===== config.mk =====
export PLATFORM = ihp-sg13g2
export DESIGN_NAME = lsu_aligned
export DESIGN_NICKNAME = d
export VERILOG_FILES = /design/src/rtl/lsu_aligned.sv
export SDC_FILE = /design/constraint.sdc
export NUM_CORES = 1
export LEC_CHECK = 0
export ABC_CLOCK_PERIOD_IN_PS = 1700
export BUFFER_PORTS_ARGS = -buffer_cell sg13g2_buf_2
export CORE_ASPECT_RATIO = 1.25
export CORE_UTILIZATION = 45
export DETAILED_ROUTE_END_ITERATION = 6
export PLACE_DENSITY = 0.77
export SLEW_MARGIN = 10
export SYNTH_ARGS = -nofsm -noshare
export SYNTH_HDL_FRONTEND = slang
export SYNTH_SLANG_ARGS = --single-unit

===== constraint.sdc =====
create_clock -name clk -period 1.7 [get_ports clk]
set_clock_uncertainty 0.05 [all_clocks]
set_input_delay 0.085 -clock clk [delete_from_list [all_inputs] [get_ports clk]]
set_output_delay 0.085 -clock clk [all_outputs]
set_load 0.02 [all_outputs]

===== src/rtl/lsu_aligned.sv =====
// lsu_aligned: single-outstanding load/store unit with lane steering, load extension, misalignment and timeout errors
module lsu_aligned #(
  parameter int DATA_WIDTH      = 32,
  parameter int BYTE_DATA_WIDTH = DATA_WIDTH/8,
  parameter int OFFSET_BITS     = $clog2(BYTE_DATA_WIDTH),
  parameter int TIMEOUT_CYCLES  = 256
) (
  input  logic                       clk,
  input  logic                       rst,
  input  logic                       mem_req,
  output logic                       mem_ready,
  input  logic                       mem_we,
  input  logic [1:0]                 mem_size,
  input  logic                       mem_unsigned,
  input  logic [DATA_WIDTH-1:0]      mem_addr,
  input  logic [DATA_WIDTH-1:0]      mem_wdata,
  output logic                       mem_valid,
  output logic                       mem_error,
  output logic [DATA_WIDTH-1:0]      result_data,
  output logic                       data_req,
  output logic [DATA_WIDTH-1:0]      data_addr,
  output logic                       data_we,
  output logic [BYTE_DATA_WIDTH-1:0] byte_enable,
  output logic [DATA_WIDTH-1:0]      wdata,
  input  logic                       data_valid,
  input  logic [DATA_WIDTH-1:0]      rdata
);
  typedef enum logic [1:0] {S_IDLE, S_ACCESS, S_RESP} state_t;
  localparam int CW = TIMEOUT_CYCLES > 1 ? $clog2(TIMEOUT_CYCLES) : 1;
  state_t state;
  logic [CW-1:0] cnt;
  logic [1:0] size_q;
  logic uns_q;
  logic [OFFSET_BITS-1:0] off_q, off;
  logic [BYTE_DATA_WIDTH-1:0] be_base;
  logic [DATA_WIDTH-1:0] sh, ext;
  logic bad, sign, timeout;
  int nbytes, nbits;
  always_comb begin
    off = mem_addr[OFFSET_BITS-1:0];
    nbytes = 1 << mem_size;
    bad = nbytes > BYTE_DATA_WIDTH || (off & OFFSET_BITS'(nbytes - 1)) != '0;
    for (int i = 0; i < BYTE_DATA_WIDTH; i++) be_base[i] = i < nbytes;
    sh = rdata >> {off_q, 3'b000};
    nbits = 8 << size_q;
    sign = ~uns_q & (size_q == 2'd0 ? sh[7] : size_q == 2'd1 ? sh[15] : size_q == 2'd2 ? sh[31] : sh[DATA_WIDTH-1]);
    for (int i = 0; i < DATA_WIDTH; i++) ext[i] = i < nbits ? sh[i] : sign;
    timeout = TIMEOUT_CYCLES != 0 && cnt == CW'(TIMEOUT_CYCLES - 1);
  end
  always_ff @(posedge clk) begin
    if (rst) begin
      state <= S_IDLE;
      cnt <= '0;
      size_q <= '0;
      uns_q <= 1'b0;
      off_q <= '0;
      mem_ready <= 1'b1;
      mem_valid <= 1'b0;
      mem_error <= 1'b0;
      result_data <= '0;
      data_req <= 1'b0;
      data_addr <= '0;
      data_we <= 1'b0;
      byte_enable <= '0;
      wdata <= '0;
    end else begin
      case (state)
        S_IDLE: if (mem_req) begin
          mem_ready <= 1'b0;
          size_q <= mem_size;
          uns_q <= mem_unsigned;
          off_q <= off;
          data_we <= mem_we;
          data_addr <= {mem_addr[DATA_WIDTH-1:OFFSET_BITS], {OFFSET_BITS{1'b0}}};
          byte_enable <= be_base << off;
          wdata <= mem_wdata << {off, 3'b000};
          cnt <= '0;
          result_data <= '0;
          if (bad) begin
            state <= S_RESP;
            mem_valid <= 1'b1;
            mem_error <= 1'b1;
          end else begin
            state <= S_ACCESS;
            data_req <= 1'b1;
          end
        end
        S_ACCESS: begin
          cnt <= cnt + CW'(1);
          if (data_valid) begin
            data_req <= 1'b0;
            mem_valid <= 1'b1;
            result_data <= data_we ? '0 : ext;
            state <= S_RESP;
          end else if (timeout) begin
            data_req <= 1'b0;
            mem_valid <= 1'b1;
            mem_error <= 1'b1;
            state <= S_RESP;
          end
        end
        S_RESP: begin
          mem_valid <= 1'b0;
          mem_error <= 1'b0;
          mem_ready <= 1'b1;
          cnt <= '0;
          state <= S_IDLE;
        end
        default: state <= S_IDLE;
      endcase
    end
  end
endmodule

==> metrics.md <==
| Metric | Value |
|---|---|
| Synth Register Bits | `118` |
| Clk sinks | `118` |
| Final setup viols | `0` |
| DIE WIDTH | `178 um` |
| Combinational share of power | `a little under an eighth` |
| Clock Power Share | `between 40% and 50%` |
| Dominant synthesized flop cell | `dfrbpq_1` |
| Largest net degree at the start of global routing | `17` |
| P&R area growth vs syn | `47.9%` |
| Worst slew margin | `83.0%` |
| Avg Cell Area, Syn | `16.0 sq um` |
| Crit-path most repeated cell | `buf_1` |
| DRC viols | `0` |
| Sequential Power Share | `between 40 and 50%` |
| Delay-heaviest family, CP | `buffers and inverters` |
| P per Cell Area | `529 nW/um^2` |
| Fin Setup TNS | `0 ns` |
| Top cells by area, synth | `dfrbpq_1, nand2_1, a21oi_1` |
| Die area | `37900 sq um` |
| Final cell count without fillers | `1189` |
| Crit-path cells | `nor2_2 > nand2_2 > buf_1 > buf_1 > a221oi_1 > nor4_1 > dlygate4sd3_1` |
| Clock tree root driver cell | `buf_8` |
| Min Tclk post-route | `1.59 ns` |
| Via density | `between 5 and 6` |
| Fin nets | `1285` |
| FF-to-FF path depth | `7` |
| Gp weighted congestion | `~0.6` |
| Least-Margin Pin Slew | `approximately 0.43 ns` |
| Worst-case clock buffer depth | `3` |
| Routed WL per cell | `approximately 26 um` |
| CTS tree | `built` |
| Top-Level Pins | `209` |
| Fill count | `1177` |
| Crit. End Element | `register` |
| Synthesized area | `between 10000 and 15000 sq um` |
| Number of distinct library cells after synthesis | `30` |
| Fin util | `68.5%` |
| Row count | `between 40 and 50` |
| RSZ-0062 raised after global routing | `no` |
| Tot GR Track Use | `10.9%` |
| Slowest-stage cell, CP | `dlygate4sd3_1` |
| Die Ht | `roughly 210 um` |
| Share of cells above drive strength 1 | `22.7%` |
| Worst-Skew Late Latency | `0.36 ns` |
| DR pass1 iterations | `5` |
| Final Hold Viols | `0` |
| Failing checks | `max-fanout violations` |
| Max FO, Critical Path | `8` |
| Clk pin slew, worst setup/hold paths | `0.03 ns` |
| Post-synth top area share | `about half` |
| Number of H-tree levels | `5` |
| Port Buffers | `206` |
| Buf+Inv Stages, Crit Path | `3` |
| Internal power | `7190 uW` |
| Leakage power | `0.618 uW` |
| N_diodes | `0` |
| Vias in the first global route | `6767` |
| Sw frac | `19.7%` |
| Remaining antenna violation count | `0` |
| Data arrival time of the worst path | `1.78 ns` |
| Via Count | `about 6900` |
| Outcome | `finished with violations` |
| Crit path largest cell delay | `0.39 ns` |
| Initial drt markers | `530` |
| Register area share after synthesis | `50.5%` |
| Max Clk Rate | `0.628 GHz` |
| NetSw | `1770 uW` |
| Inst Count DP | `1058` |
| Total CTS buffers | `49` |
| Slew Limit Fails | `0` |
| Overall Power | `8960 uW` |
| Detailed placement HPWL | `22.8 mm` |
| Leading area contributor after synthesis | `dfrbpq_1` |
| Initial antenna violation count | `0` |
| Synthesis Warnings | `1` |
| Final Cycle Share | `93.6%` |
| GRT overflow | `0` |
| Hold Path Stages | `5` |
| Max VDD drop | `roughly 0.012 V` |
| Critical Path Source Type | `register` |
| Max-fanout violation count | `1` |
| Core ar. | `24700 sq um` |
| Routed WL | `31.3 mm` |
| Global-route wire length before repair | `46.6 mm` |
| Required @ worst endpoint | `1.89 ns` |
| Tapcells | `0` |
| Kind of critical path | `register to register` |
| Tightest Hold Check Type | `primary input to register` |
| Critical Path Stages | `7` |
| Initial core utilization | `between 40% and 50%` |
| Number of max-cap violations | `0` |
| Mapped Cells | `just over 700` |
[stage by stage]
stage	hold WS [ns]	instance area (sq um)	setup slack [ns]
finish	0.0326	16900	0.108
global route	0.0241	16900	0.000614
CTS	0.00206	16900	0.0121
detailed placement	0.207	14200	0.236
global placement	0.206	14200	0.277
floorplan	0.141	12300	0.428
[sequential cells by signal (all words and copies together), names as in the netlist]
| signal | cells |
|---|---|
| byte_enable | 4 |
| cnt | 8 |
| data_addr | 30 |
| data_req | 1 |
| data_we | 1 |
| mem_error | 1 |
| mem_ready | 1 |
| mem_valid | 1 |
| off_q | 2 |
| result_data | 32 |
| size_q | 2 |
| state | 2 |
| uns_q | 1 |
| wdata | 32 |
[power by group through the flow]
| stage | Combinational (uW) | Sequential, uW | Clock, uW |
|---|---|---|---|
| global placement | 879 | 4030 | 0 |
| CTS | 1000 | 4000 | 3940 |
| detailed placement | 887 | 4030 | 0 |
| floorplan | 500 | 4090 | 0 |
| global route | 1120 | 4010 | 4090 |
| finish | 1030 | 4000 | 3920 |
[path summary, 6_finish.rpt]
| path | startpoint | to | slack [ns] |
|---|---|---|---|
| setup / recovery | state[0] | wdata[23] | 0.11 |
| hold / removal | rdata[20] | result_data[12] | 0.03 |
| setup reg to reg | state[0] | wdata[23] | 0.11 |
| hold reg to reg | byte_enable[2] | byte_enable[2] | 0.24 |
[Yosys cell counts (3+ instances only)]
cell	number
nor2b_1	12
a21o_1	5
nand2b_1	10
nand3_1	12
mux2_1	28
nor4_1	7
buf_4	3
or2_1	3
a21oi_1	91
buf_2	8
nor2_1	80
nor3_1	9
and2_1	13
o21ai_1	25
a221oi_1	27
nand2_1	131
inv_1	8
buf_8	4
buf_1	52
dfrbpq_1	118
nand3b_1	9
a22oi_1	51
[layout by cell type (no fill, tap or decap), drive strengths merged]
cell / count
a21o: 5
a21oi: 91
a221oi: 27
a22oi: 51
and2: 13
and3: 1
and4: 2
buf: 343
dfrbpq: 118
dlygate4sd3: 70
inv: 18
mux2: 28
nand2: 131
nand2b: 10
nand3: 12
nand3b: 9
nor2: 80
nor2b: 13
nor3: 11
nor4: 7
o21ai: 25
or2: 3
or3: 1
tiehi: 118
tielo: 2
[layout make-up]
cell class                      instances  area, sq um  share of cell area [%]
Clock buffer                           49         1500                    8.89
Clock inverter                         10         54.4                   0.322
Inverter                                8         43.5                   0.257
Multi-Input combinational cell        520         4940                    29.2
Sequential cell                       118         5780                    34.2
Tie cell                              120          871                    5.15
Timing Repair Buffer                  364         3740                    22.1
[cells by family (layout without fill, tap and decap cells)]
logic type             Yosys count  after routing  share of synthesized area [%]
other                            2            120                          0.127
AOI/OAI and AO/OA              199            199                           18.0
buffers and inverters           77            431                           6.31
muxes                           28             28                           4.44
and+or+nand+nor                293            293                           20.6
DFF                            118            118                           50.5
[worst register-to-register path, delay by kind of cell (launching register included)]
kind	cells	stage delay, ns
simple gates	3	0.34
buf+inv	3	0.69
flops	1	0.24
compound gates	1	0.16
[what timing repair did]
item,in CTS,in global routing
setup buffers,0,2
hold buffers,70,0
gates resized for setup,0,4
endpoints found under the setup margin,0,7
endpoints found under the hold margin,66,0
[layer usage]
metal	vias up	wire, um	track usage [%]
Metal5	-	0	0
Metal4	0	2060	0.580
Metal3	304	12300	14.7
Metal2	3139	17000	30.0
Metal1	3417	-	-
Note: power is estimated with default switching activity, not from simulation.
